--- config.mk ---
export PLATFORM = asap7
export DESIGN_NAME = fetch_stage
export DESIGN_NICKNAME = d
export VERILOG_FILES = /design/src/rtl/stages_definition_pkg.sv /design/src/rtl/fetch_pc_unit.sv /design/src/rtl/fetch_stage.sv
export SDC_FILE = /design/constraint.sdc
export NUM_CORES = 1
export LEC_CHECK = 0
export ABC_AREA = 1
export BUFFER_PORTS_ARGS = -buffer_cell BUFx2_ASAP7_75t_R
export CAP_MARGIN = 5
export CORE_MARGIN = 2
export CORE_UTILIZATION = 51
export CORNER = TC
export DETAILED_ROUTE_END_ITERATION = 8
export PLACE_DENSITY_LB_ADDON = 0.25
export SLEW_MARGIN = 0
export SYNTH_ARGS = -nofsm -noshare
export SYNTH_HDL_FRONTEND = slang
export SYNTH_SLANG_ARGS = --single-unit
--- constraint.sdc ---
# times in ps, capacitances in fF
create_clock -name clk -period 290 [get_ports clk]
set_clock_uncertainty 20 [all_clocks]
set_input_delay 29 -clock clk [delete_from_list [all_inputs] [get_ports clk]]
set_output_delay 29 -clock clk [all_outputs]
set_load 1 [all_outputs]
--- src/rtl/stages_definition_pkg.sv ---
// Shared types and constants for the fetch/decode boundary.
// Imported by the fetch stage and its PC unit.
package stages_definition_pkg;

  localparam int N = 32;

  typedef enum logic {
    RUN,
    HALT
  } fetch_state_t;

  typedef struct packed {
    logic [N-1:0] inst;
    logic [N-1:0] r15;
    logic         valid;
  } fetch_deco_interface;

  localparam logic [N-1:0] NOP_INST   = 32'h0000_0000;
  localparam logic [N-1:0] HALT_INST  = 32'hFFFF_FFFF;
  localparam logic [N-1:0] PC_STEP    = 32'd4;
  localparam logic [N-1:0] R15_OFFSET = 32'd8;

  function automatic fetch_deco_interface fd_bubble();
    fetch_deco_interface b;
    b.inst  = NOP_INST;
    b.r15   = '0;
    b.valid = 1'b0;
    return b;
  endfunction

endpackage

--- src/rtl/fetch_pc_unit.sv ---
// Program counter register with reset/branch/hold/increment
// next-PC selection.
module fetch_pc_unit
  import stages_definition_pkg::*;
#(
  parameter logic [N-1:0] RESET_PC = 32'h0000_0000
) (
  input  logic         clk,
  input  logic         rst,
  input  logic         branch_en_i,
  input  logic [N-1:0] branch_target_i,
  input  logic         hold_i,
  output logic [N-1:0] pc_o
);

  logic [N-1:0] pc_q;
  logic [N-1:0] pc_d;

  always_comb begin
    pc_d = pc_q;
    if (branch_en_i) begin
      pc_d = {branch_target_i[N-1:2], 2'b00};
    end else if (!hold_i) begin
      pc_d = pc_q + PC_STEP;
    end
  end

  always_ff @(posedge clk) begin
    if (rst) begin
      pc_q <= RESET_PC;
    end else begin
      pc_q <= pc_d;
    end
  end

  assign pc_o = pc_q;

endmodule

--- src/rtl/fetch_stage.sv ---
// Instruction fetch: PC, F/D pipeline register, halt FSM
// and accepted-instruction counter.
module fetch_stage
  import stages_definition_pkg::*;
#(
  parameter int           N        = 32,
  parameter logic [N-1:0] RESET_PC = 32'h0000_0000
) (
  input  logic         clk,
  input  logic         rst,
  input  logic         stall,
  input  logic         branch_en,
  input  logic [N-1:0] branch_target,
  input  logic [N-1:0] imem_rdata,
  output logic [N-1:0] imem_addr,
  output logic [N-1:0] inst_d,
  output logic [N-1:0] r15_d,
  output logic         valid_d,
  output logic         halted,
  output logic [31:0]  fetch_count
);

  fetch_state_t        state_q, state_d;
  fetch_deco_interface fd_q, fd_d;
  logic [31:0]         cnt_q, cnt_d;
  logic [N-1:0]        pc_f;
  logic                is_halt;
  logic                run_fetch;
  logic                pc_hold;

  assign is_halt   = (imem_rdata == HALT_INST);
  assign run_fetch = (state_q == RUN) && !stall && !branch_en;
  // A fetched halt word parks the PC on itself.
  assign pc_hold   = stall || (state_q == HALT)
                  || (run_fetch && is_halt);

  fetch_pc_unit #(
    .RESET_PC(RESET_PC)
  ) u_pc (
    .clk            (clk),
    .rst            (rst),
    .branch_en_i    (branch_en),
    .branch_target_i(branch_target),
    .hold_i         (pc_hold),
    .pc_o           (pc_f)
  );

  always_comb begin
    state_d = state_q;
    fd_d    = fd_q;
    cnt_d   = cnt_q;
    if (branch_en) begin
      fd_d    = fd_bubble();
      state_d = RUN;
    end else if (stall) begin
      fd_d    = fd_q;
    end else if (state_q == HALT) begin
      fd_d    = fd_bubble();
    end else begin
      fd_d.inst  = imem_rdata;
      fd_d.r15   = pc_f + R15_OFFSET;
      fd_d.valid = 1'b1;
      cnt_d      = cnt_q + 32'd1;
      if (is_halt) begin
        state_d = HALT;
      end
    end
  end

  always_ff @(posedge clk) begin
    if (rst) begin
      state_q <= RUN;
      fd_q    <= fd_bubble();
      cnt_q   <= '0;
    end else begin
      state_q <= state_d;
      fd_q    <= fd_d;
      cnt_q   <= cnt_d;
    end
  end

  assign imem_addr   = pc_f;
  assign inst_d      = fd_q.inst;
  assign r15_d       = fd_q.r15;
  assign valid_d     = fd_q.valid;
  assign halted      = (state_q == HALT);
  assign fetch_count = cnt_q;

endmodule

Yosys cells after proc, flatten, opt, wreduce, memory -nomap -nowiden
Index checks and enable logic that the tools add are counted.

Register bits: 130. Input port bits: 68. Output and inout port bits: 130. Logic and storage cells: 29.

Reductions and logical operators: 9. Mux-type cells: 5. Add/sub/neg operators: 3. Bitwise logic cells: 3. Equal/unequal tests: 2.

Operator list (number): 65-bit 2-to-1 mux (1); 32-bit 2-to-1 mux (2); 32-bit by 1-bit adder with 32-bit output, second input constant (1); 32-bit by 3-bit adder with 32-bit output, second input constant (1); 32-bit by 4-bit adder with 32-bit output, second input constant (1); 32-bit equality test, second input constant (1); 1-bit logical AND (3); 1-bit inverter (3); 3-bit AND reduction (1); 1-bit zero test (2); 1-bit logical OR (2); 1-bit 2-to-1 mux (2); 2-bit != test, second input constant (1); 2-bit OR reduction (1).

Depth between registers and ports, before layout
Gate-level depths: netlist of run 1.

Depth in word-level cells: 7. Depth in mapped cells: 10. Mapped depth without buffers: 9.

Hierarchy
From an unflattened synthesis of run 1, not the netlist that was laid out.

Cells, all modules: 1044. Area total of the unflattened synthesis: 122.618 µm².

Modules (own cells, without submodules): fetch_stage (sequential area each 28.577 µm², times used 1, area each 86.459 µm², cells each 734); fetch_pc_unit (sequential area each 8.748 µm², times used 1, area each 36.158 µm², cells each 310).

Least setup slack after synthesis of run 1
Ideal clock, no wire load.

Path type: register -> register. From: register state_q (netlist: halted). To: register u_pc.pc_q[27] (netlist: u_pc.pc_o[27]). Path buffers: 1. Data required time: 249.8 ps. Path slack: -5.8 ps. Stages on the path, launching flop included: 9. Setup time: 20.2 ps. Arrival time: 255.5 ps. Path through: DFFHQNx1 > INVx3 > NOR2x2 > INVx1 > AOI21x1 > NOR2x2 > BUFx6f > AO21x1 > NOR2x1.

Longest elaborated chain between the ends: 6. Elaborated cells on any way between the ends: 7.

Ends and longest elaborated chain: from (decl) (RTL line fetch_stage.sv:23) `fetch_state_t state_q, state_d;`; from (signal assigned) (RTL line fetch_stage.sv:76) `state_q <= state_d;`; 1-bit inverter (no line); 1-bit logical AND (2 in a row) (RTL line fetch_stage.sv:32) `assign run_fetch = (state_q == RUN) && !stall && !branch_en;`; 1-bit logical AND (RTL line fetch_stage.sv:35) `|| (run_fetch && is_halt);`; 1-bit logical OR * (RTL line fetch_stage.sv:35); 2-bit != test (no line) *; to (signal assigned) (RTL line fetch_pc_unit.sv:32) `pc_q <= pc_d;`; to (decl) (RTL line fetch_pc_unit.sv:16) `logic [N-1:0] pc_q;`.

Mark *: on every way between the ends. The rest lies on a longest branch, timed or not. A chain may end at the register's enable or synchronous reset.

Final worst setup path of run 1
From: register u_pc.pc_q[4] (netlist: u_pc.pc_o[4]). To: register u_pc.pc_q[10] (netlist: u_pc.pc_o[10]).

Longest elaborated chain between the ends: 3.

Ends and longest elaborated chain: 32-bit by 3-bit adder with 32-bit output (RTL line fetch_pc_unit.sv:24) `pc_d = pc_q + PC_STEP;`; 32-bit 2-to-1 mux (RTL line fetch_pc_unit.sv:23) `end else if (!hold_i) begin`; 32-bit 2-to-1 mux (RTL line fetch_pc_unit.sv:21) `if (branch_en_i) begin`.

No other way between the ends. The select of a mux whose other input is x is not followed.

==> out/qor.yml, run 1 <==
outcome:
  outcome: "complete, but fails checks"
  violations: "setup timing"
power_and_ir_drop:
  power_mw: 1.335
  leakage_nw: 143.8
  power_per_cell_area_mw_per_mm2: 8534
  vdd_drop_max_uv: 4376
floorplan:
  start_util_pct: 52.68
  dieArea_um2: 360.3
  core_area_um2: 217.3
  die_width_um: 18.98
  num_rows: 54
  io_pins: 198
  dieHeight_um: 18.98
timing:
  finalHoldViolations: 0
  fmax_ghz: 3.430
  rsz0062_at_grt: "true"
  maxSlewHeadroom_pct: 57.48
  min_period_ps: 291.6
  finalSetupViolCount: 1
  max_slew.worst_pin.slew_ps: 136.1
  timing.final.ws_setup_ps: -1.584
  drv_slew: 0
  period_share_pct: 100.5
layout:
  regArea_um2: 36.74
  synthToLayoutAreaGrowth_pct: 36.63
  nets: 1521
  fin_cells: 1574
  drive_above_1_share_pct: 43.86
  final_area_um2: 156.4
  fillers: 1146
  insertedDiodeCount: 0
  multiInputGateArea_um2: 67.13
setup_path:
  crit_type: "register to register"
  crit_path_frequent_cell: "AOI21x1"
  ff2ff_path_depth: 9
  rr_startpoint: "u_pc.pc_o[4]"
  critPathCaptureType: "register"
  path_cells: "NOR2x1 -> BUFx3 -> NAND2x2 -> NOR2x2 -> BUFx6f -> XOR2x2 -> AOI21x1 -> AO21x1 -> AOI21x1"
  r2r-end: "u_pc.pc_o[10]"
  cp.arrival_ps: 340
  cp-start-kind: "register"
  crit_fanout: 6
  crit_path_max_incr_delay_ps: 66
  rrSetupSlack_ps: -2
  required_ps: 338
  cp_slowest_cell: "DFFHQNx1"
logic_synthesis:
  yosysMostFrequentCell: "INVx1"
  ys_ff_latch: 126
  yosys.area.top_type: "DFFHQNx1"
  synth_flop_cell: "DFFHQNx1"
  ys_seq_area_share_pct: 32.10
  syn_area_um2: 114.5
  async_flop_share_pct: 0
  avgSynthCellArea_um2: 0.1146
  postSynthCellCount: 999
  synth_area_leaders: "DFFHQNx1 32%, NOR2x1 11%, NAND2x1 11%, AOI21x1 6.4%, INVx1 5.9%"
  yosys-top-cells-count: "155 x INVx1, 143 x NOR2x1, 139 x NAND2x1"
  synth_warnings: 1
  yosysTopAreaCellShare_pct: 32.10
  synth.distinct_cells: 32
global_route:
  grt_pass1_vias: 9319
  grt_pass1_wl_um: 4818
  globalRouteTotalUtil_pct: 10.22
  grt_max_degree: 56
  overflow: 0
cts:
  cts_buffers: 17
  clk_pin_slew_ps: 15
  ctsHtreeMaxLevel: 4
  clk_latency_ps: 86
  root_buffer: "BUFx4"
  cts.path.max_buffers: 2
  clkSinkCount: 126
  cts_tree: "done"
min_path:
  min_path_type: "input port to register"
  worstHoldStart: "branch_target[4]"
  hold_end: "u_pc.pc_o[4]"
  worstHoldPathCells: 6
detailed_routing:
  post_drt_wl_per_cell_um: 1.967
  antenna_left: 0
  avgViaCountPerCell: 6.285
  drt-initial-drc-count: 154
  num_vias: 9893
  first_pass_iters: 4
  drc: 0
  drt-total-wl_um: 3096
placement:
  placed_cell_area_um2: 136.7
  placed_cells: 1347
  hpwl_um: 2273
  place_congestion: 0.5613
  port_buffers: 191
job:
  cap_violations: 0
==> critical path: cells and delay by family (launching register included) <==
| kind | cells | cell delay (ps) |
|---|---|---|
| AO/OA/AOI/OAI | 3 | 46 |
| XOR/XNOR | 1 | 35 |
| buffers and inverters | 2 | 50 |
| AND/OR/NAND/NOR | 3 | 58 |
| flip-flops | 1 | 66 |
==> kinds of logic after synthesis <==
kind of cell              after synthesis  synth area share, %
xor gates and xnor gates               20                2.802
and+or+nand+nor                       416                33.21
other                                   1              0.03821
AOI/OAI and AO/OA                     227                22.33
DFF                                   126                32.10
buffers and inverters                 209                9.527
==> routing by layer <==
layer	GRT usage (%)	up-vias	wire length [um]
M7	0	-	0
M6	0	0	0
M5	2.756	0	128
M4	3.626	116	354
M3	20.59	650	1477
M2	22.66	5087	1135
M1	-	4040	-
==> placed cells by master (no fill, tap or decap), types with 5 or more instances in the layout <==
cell type  count
AND2x2        69
AND3x1        27
AO21x1        55
AO22x1        35
AOI211x1       5
AOI21x1       63
BUFx10        18
BUFx2        378
BUFx3         95
BUFx6f         9
DFFHQNx1     126
INVx1        152
INVx2          6
INVx3          7
INVx5          5
NAND2x1      136
NAND3x1       13
NOR2x1       140
NOR2x2         6
NOR3x1         5
OA21x2        18
OAI21x1       45
OR3x1          7
XOR2x2        20
==> state kept, by name (all words and copies together), names as in the netlist <==
| name | count |
|---|---|
| inst_d | 32 |
| u_pc.pc_o | 30 |
| halted | 1 |
| fetch_count | 32 |
| valid_d | 1 |
| r15_d | 30 |
==> through the flow <==
| step | hold slack [ps] | setup TNS (ps) | setup WS [ps] | utilization, % |
|---|---|---|---|---|
| 2_1_floorplan | 16.95 | -7.649 | -1.315 | - |
| 3_3_place_gp | 32.45 | 0 | 1.536 | 62.90 |
| 3_5_place_dp | 33.21 | -2.048 | -1.295 | 62.90 |
| 4_1_cts | 0.2797 | -1.172 | -1.048 | 71.41 |
| 5_1_grt | 0.3700 | -149.1 | -14.18 | 71.97 |
| 6_report | 3.204 | -1.584 | -1.584 | 71.97 |
==> where the power goes <==
part | switching (mW) | total (mW) | leakage [nW] | internal [mW]
Combinational | 0.125 | 0.254 | 109 | 0.130
Clock | 0.232 | 0.530 | 7.03 | 0.298
Sequential | 0.0142 | 0.550 | 27.9 | 0.536
==> worst max-delay path by stage <==
| stage | to | startpoint | slack, ps |
|---|---|---|---|
| floorplan | u_pc.pc_o[27] | halted | -1 |
| global placement | u_pc.pc_o[29] | u_pc.pc_o[4] | 2 |
| detailed placement | u_pc.pc_o[29] | u_pc.pc_o[4] | -1 |
| CTS | u_pc.pc_o[10] | u_pc.pc_o[4] | -1 |
| global route | u_pc.pc_o[10] | u_pc.pc_o[4] | -14 |
| finish | u_pc.pc_o[10] | u_pc.pc_o[4] | -2 |
==> layout make-up <==
cell class / instances / share of cell area (%)
clock buffers: 21 / 2.536
inverters: 160 / 4.568
clock inverters: 11 / 0.6339
repair buffers: 481 / 23.73
well taps: 108 / 2.014
flip-flops and latches: 126 / 23.49
multi-input cells: 663 / 42.92
tie cells: 4 / 0.1119
==> timing repair <==
item | CTS | global route
setup endpoints to repair | 3 | 38
hold buffers | 185 | 1
setup buffers | 0 | 9
resized for setup | 1 | 8
hold endpoints to repair | 65 | 1
pin swaps | 1 | 13
Power figures use the tool's default switching activity.
==> run 2, diff against run 1 <==
--- a/config.mk
+++ b/config.mk
@@ -5,11 +5,10 @@
 export SDC_FILE = /design/constraint.sdc
 export NUM_CORES = 1
 export LEC_CHECK = 0
-export ABC_AREA = 1
 export BUFFER_PORTS_ARGS = -buffer_cell BUFx2_ASAP7_75t_R
 export CAP_MARGIN = 5
 export CORE_MARGIN = 2
-export CORE_UTILIZATION = 51
+export CORE_UTILIZATION = 50
 export CORNER = TC
 export DETAILED_ROUTE_END_ITERATION = 8
 export PLACE_DENSITY_LB_ADDON = 0.25
==> run 2 against run 1 <==
  * Global-route usage up 0.64 points
  * Largest cell class unchanged
  * Core utilization up 2.1 points
  * The flow still finishes with violations (setup timing)
  * Fmax down 6.8%
  * Routed wire length up 1.6%
==> out/qor.yml, run 2 <==
logic_synthesis:
  synth_area_leaders: "DFFHQNx1 36%, AND2x2 6.4%, INVx1 6.1%, AO22x1 5.8%, BUFx2 4.7%"
  ys_seq_area_share_pct: 35.56
  syn_area_um2: 103.3
  avgSynthCellArea_um2: 0.1220
  yosysTopAreaCellShare_pct: 35.56
  postSynthCellCount: 847
  synth.distinct_cells: 34
  yosys.area.top_type: "DFFHQNx1"
  yosysMostFrequentCell: "INVx1"
  ys_ff_latch: 126
  synth_flop_cell: "DFFHQNx1"
  synth_warnings: 1
  yosys-top-cells-count: "144 x INVx1, 126 x DFFHQNx1, 76 x AND2x2"
  async_flop_share_pct: 0
cts:
  cts.path.max_buffers: 2
  clkSinkCount: 126
  cts_buffers: 17
  clk_latency_ps: 86
  clk_pin_slew_ps: 16
  cts_tree: "done"
  root_buffer: "BUFx4"
  ctsHtreeMaxLevel: 4
placement:
  hpwl_um: 2241
  port_buffers: 191
  placed_cells: 1192
  place_congestion: 0.5876
  dp_worst_setup_slack_ps: -19.20
global_route:
  overflow: 0
  grt.busiest_layer: "M3"
  grt_use_m2_pct: 21.77
  gr-usage-m3_pct: 23.04
  grt_pass1_wl_um: 4759
  grt_pass1_vias: 9181
  use_m4_pct: 4.102
  grt_max_degree: 60
  globalRouteTotalUtil_pct: 10.86
setup_path:
  rr_startpoint: "u_pc.pc_o[5]"
  required_ps: 335
  crit_buf_inv: 2
  cp_slowest_cell: "OR5x1"
  crit_path_max_incr_delay_ps: 62
  rrSetupSlack_ps: -23
  cp.arrival_ps: 358
  r2r-end: "u_pc.pc_o[29]"
  crit_path_end: "u_pc.pc_o[29]"
  startpoint: "u_pc.pc_o[5]"
  cp-start-kind: "register"
  path_delay_family: "simple AND/OR/NAND/NOR gates"
  critPathCaptureType: "register"
  path_depth: 7
  ff2ff_path_depth: 7
  path_cells: "BUFx3 -> OR3x1 -> OR5x1 -> BUFx3 -> OA31x2 -> OR3x1 -> AOI221x1"
  crit_type: "register to register"
  crit_fanout: 4
detailed_routing:
  first_pass_iters: 4
  post_drt_wl_per_cell_um: 2.202
  drt-total-wl_um: 3147
  drt-initial-drc-count: 192
  avgViaCountPerCell: 6.880
  drc: 0
  num_vias: 9831
  antenna_left: 0
outcome:
  violations: "setup timing"
  outcome: "complete, but fails checks"
layout:
  synthToLayoutAreaGrowth_pct: 44.12
  insertedDiodeCount: 0
  drive_above_1_share_pct: 54.87
  fin_cells: 1429
  nets: 1380
  layout_common_cells: "371 x BUFx2, 142 x INVx1, 125 x DFFHQNx1, 116 x BUFx3, 76 x AND2x2"
  mostFrequentLayoutCell: "BUFx2"
  fillers: 1003
timing:
  period_share_pct: 107.9
  max_slew.worst_pin.slew_ps: 113.0
  finalHoldViolations: 0
  timing.final.ws_setup_ps: -22.81
  fin_tns_setup_ps: -483.5
  finalSetupViolCount: 48
  min_period_ps: 312.8
  maxSlewHeadroom_pct: 64.69
  rsz0062_at_grt: "true"
  fmax_ghz: 3.197
  drv_slew: 0
power_and_ir_drop:
  p_sw_share_pct: 26.51
  p_int_mw: 0.9974
  pwr-share-seq_pct: 40.2
  leakage_nw: 152.3
  combPwrFrac_pct: 16.6
  power.switching_mw: 0.3598
  vdd_drop_max_uv: 4170
  pwr-share-clk_pct: 43.3
  power_per_cell_area_mw_per_mm2: 9116
min_path:
  worstHoldPathCells: 6
  min_path_type: "input port to register"
floorplan:
  dieArea_um2: 337.6
  dieHeight_um: 18.37
  io_pins: 198
  num_rows: 52
  die_width_um: 18.37
  start_util_pct: 51.42
  core_area_um2: 200.9
job:
  cap_violations: 0
run 2: cell count changes after synthesis, moves of 20 or more:
cell     previous run  this run
NOR2x1            143        14
NAND2x1           139        32
AOI21x1            63         6
AO21x1             55        13
OR4x1               2        42
OR3x1               7        46
BUFx2              42        67
OR2x2               4        27
OAI21x1            45        24
AO32x1              2        22
run 2: timing repair:
| action | in CTS | in global routing |
|---|---|---|
| hold buffers | 177 | 3 |
| setup endpoints to repair | 41 | 61 |
| resized for setup | 4 | 21 |
| pin swaps | 35 | 30 |
| setup buffers | 9 | 15 |
| hold endpoints to repair | 68 | 3 |
| gates cloned | 0 | 1 |
run 2: cell families after synthesis:
kind of cell	after synthesis	share of synthesized area, %
other cells	1	0.04234
simple gates	306	27.70
buf+inv	215	11.28
compound gates	182	22.75
flops	126	35.56
xor+xnor	17	2.667
run 2: how the worst min path moves through the flow:
stage / start / to
2_1_floorplan: branch_target[2] / u_pc.pc_o[2]
3_3_place_gp: branch_target[4] / u_pc.pc_o[4]
3_5_place_dp: branch_target[4] / u_pc.pc_o[4]
4_1_cts: branch_target[22] / u_pc.pc_o[22]
5_1_grt: branch_target[25] / u_pc.pc_o[25]
6_report: branch_target[20] / u_pc.pc_o[20]
run 2: worst register-to-register path: cells and delay by family, from the launching register on:
family / cells / stage delay (ps)
and+or+nand+nor: 3 / 127
buffers and inverters: 2 / 53
DFF: 1 / 53
AOI/OAI and AO/OA: 2 / 40
run 2: metrics by stage:
stage,cell area (um^2),power (mW),hold slack (ps),util [%]
after global routing,148.9,1.386,1.558,74.11
after detailed placement,126.6,0.7349,38.36,63.03
final,148.9,1.357,4.704,74.11
after global placement,126.6,0.7341,38.48,63.03
after CTS,146.3,1.350,0.9973,72.83
after floorplan,104.0,0.6715,16.84,-
run 2: per-layer routing:
layer	part of all wire [%]	routed length (um)	vias to the layer above
M1	-	-	3851
M4	11	355	157
M5	5.3	166	0
M3	50	1576	695
M2	33	1049	5128
M6	0	0	0
M7	0	0	-
run 2: cell type report:
| cell class | instances | area (um^2) | area share, % |
|---|---|---|---|
| Tap cell | 104 | 3.033 | 2.037 |
| Inverter | 144 | 6.328 | 4.250 |
| Multi-Input combinational cell | 505 | 55.72 | 37.43 |
| Clock buffer | 20 | 4.359 | 2.928 |
| Sequential cell | 126 | 36.76 | 24.69 |
| Timing Repair Buffer | 514 | 41.13 | 27.62 |
| Clock inverter | 12 | 1.385 | 0.9303 |
| Tie cell | 4 | 0.1750 | 0.1175 |
run 2: power by group through the flow:
stage	Clock (mW)	Sequential, mW	Combinational, mW
finish	0.587	0.545	0.225
CTS	0.587	0.545	0.217
global placement	0	0.561	0.173
global route	0.607	0.545	0.234
floorplan	0	0.561	0.111
detailed placement	0	0.561	0.174
==> run 3, diff against run 2 <==
--- a/config.mk
+++ b/config.mk
@@ -16,3 +16,4 @@
 export SYNTH_ARGS = -nofsm -noshare
 export SYNTH_HDL_FRONTEND = slang
 export SYNTH_SLANG_ARGS = --single-unit
+export TNS_END_PERCENT = 10
==> run 3 against run 2 <==
  * The flow still finishes with violations (setup timing)
  * Hold slack lost 0.99 ps
  * Clock power decreased by 3%
  * Core utilization is 1.0 points lower
  * Sequential share of layout area grew 0.34 points
  * Count of clock-buffer cells in the layout did not move
  * First-iteration DRC count is 10% lower
  * Global-route usage fell by 0.29 points
  * Routed wire length down 3.0%
  * Sequential power about the same
  * Largest power group unchanged
==> out/qor.yml, run 3 (synthesis gave the netlist of run 2 again) <==
outcome:
  outcome: "complete, but fails checks"
  violations: "setup timing"
timing:
  finalSetupViolCount: 45
  min_period_ps: 310.6
  whs_ps: 3.711
  period_share_pct: 107.1
  max_slew.worst_pin.slew_ps: 135.5
  drv_slew: 0
  fmax_ghz: 3.219
  finalHoldViolations: 0
  maxSlewHeadroom_pct: 57.66
  timing.final.ws_setup_ps: -20.63
  rsz0062_at_grt: "true"
detailed_routing:
  drc: 0
  first_pass_iters: 4
  dr_wl_m3_um: 1476
  top_layer: "M5"
  drt-total-wl_um: 3054
  post_drt_wl_per_cell_um: 2.163
  num_vias: 9798
  avgViaCountPerCell: 6.939
  antenna_left: 0
  drt-initial-drc-count: 172
  wl_m4_um: 359
  wl_m2_um: 1053
layout:
  drive_above_1_share_pct: 53.82
  fin_cells: 1412
  fillers: 1075
  layout_common_cells: "366 x BUFx2, 142 x INVx1, 126 x DFFHQNx1, 116 x BUFx3, 76 x AND2x2"
  nets: 1363
  final_area_um2: 146.8
  insertedDiodeCount: 0
  synthToLayoutAreaGrowth_pct: 42.10
  mostFrequentLayoutCell: "BUFx2"
cts:
  cts_tree: "done"
  root_buffer: "BUFx4"
  ctsHtreeMaxLevel: 4
  cts_buffers: 17
  clk_latency_ps: 84
  clk_pin_slew_ps: 15
  clkSinkCount: 126
  cts.path.max_buffers: 2
min_path:
  worstHoldStart: "branch_en"
  hold_end: "u_pc.pc_o[7]"
  min_path_type: "input port to register"
  worstHoldPathCells: 4
floorplan:
  die_width_um: 18.37
  num_rows: 52
  core_area_um2: 200.9
  io_pins: 198
  start_util_pct: 51.42
  dieArea_um2: 337.6
  dieHeight_um: 18.37
placement:
  placed_cell_area_um2: 126.2
  placed_cells: 1195
  hpwl_um: 2222
  port_buffers: 191
  place_congestion: 0.5974
power_and_ir_drop:
  leakage_nw: 146.5
  power_mw: 1.338
  power_per_cell_area_mw_per_mm2: 9116
  vdd_drop_max_uv: 4554
setup_path:
  required_ps: 347
  cp-start-kind: "register"
  crit_fanout: 5
  ff2ff_path_depth: 7
  r2r-end: "r15_d[21]"
  rr_startpoint: "u_pc.pc_o[7]"
  critPathCaptureType: "register"
  cp.arrival_ps: 368
  rrSetupSlack_ps: -21
  crit_type: "register to register"
job:
  cap_violations: 0
global_route:
  grt_pass1_wl_um: 4650
  overflow: 0
  globalRouteTotalUtil_pct: 10.57
  grt_pass1_vias: 9092
  grt_max_degree: 60
[run 3: layout make-up]
type / count / area, um^2 / share of cell area (%)
repair buffers: 497 / 39.02 / 26.58
inverters: 144 / 6.328 / 4.310
flip-flops and latches: 126 / 36.74 / 25.03
multi-input cells: 505 / 55.52 / 37.82
tie cells: 4 / 0.1750 / 0.1192
clock buffers: 20 / 4.214 / 2.870
well taps: 104 / 3.033 / 2.066
clock inverters: 12 / 1.779 / 1.212
[run 3: worst max path at each step]
stage	slack, ps	to	startpoint	cells after the start
final	-21	r15_d[21]	u_pc.pc_o[7]	7
after detailed placement	-18	r15_d[21]	u_pc.pc_o[7]	7
after floorplan	-48	u_pc.pc_o[26]	u_pc.pc_o[7]	7
after CTS	-19	r15_d[21]	u_pc.pc_o[3]	7
after global placement	-17	r15_d[29]	u_pc.pc_o[7]	6
after global routing	-29	r15_d[21]	u_pc.pc_o[7]	7
[run 3: repair_timing]
item,CTS,global route
setup endpoints to repair,54,65
pin swaps,45,17
resized for setup,7,10
hold buffers,176,0
endpoints found under the hold margin,72,0
setup buffers,4,5
[run 3: through the flow]
| stage | util, % | setup TNS [ps] | worst slack (ps) |
|---|---|---|---|
| floorplan | - | -859.4 | -47.68 |
| global placement | 62.83 | -407.4 | -16.59 |
| detailed placement | 62.83 | -478.4 | -17.83 |
| CTS | 72.58 | -360.7 | -18.74 |
| global route | 73.07 | -772.2 | -28.67 |
| finish | 73.07 | -442.5 | -20.63 |
[run 3: where the power goes]
group          internal (mW)  switching (mW)
combinational          0.121          0.0998
clock                  0.327           0.245
sequential             0.535          0.0103
total                  0.983           0.355
[run 3: critical path, cell delays in order (launching register included)]
cell and delay, ps:
DFFHQNx1 52, OR5x1 63, BUFx3 27, OR3x1 38, BUFx3 29, OR2x2 23
AO32x1 28, AND2x2 20
[run 3: metal layers]
layer / vias to the layer above / track usage, %
M7: - / 0
M6: 0 / 0
M5: 0 / 3.830
M4: 158 / 3.839
M3: 727 / 21.50
M2: 5096 / 22.29
M1: 3817 / -
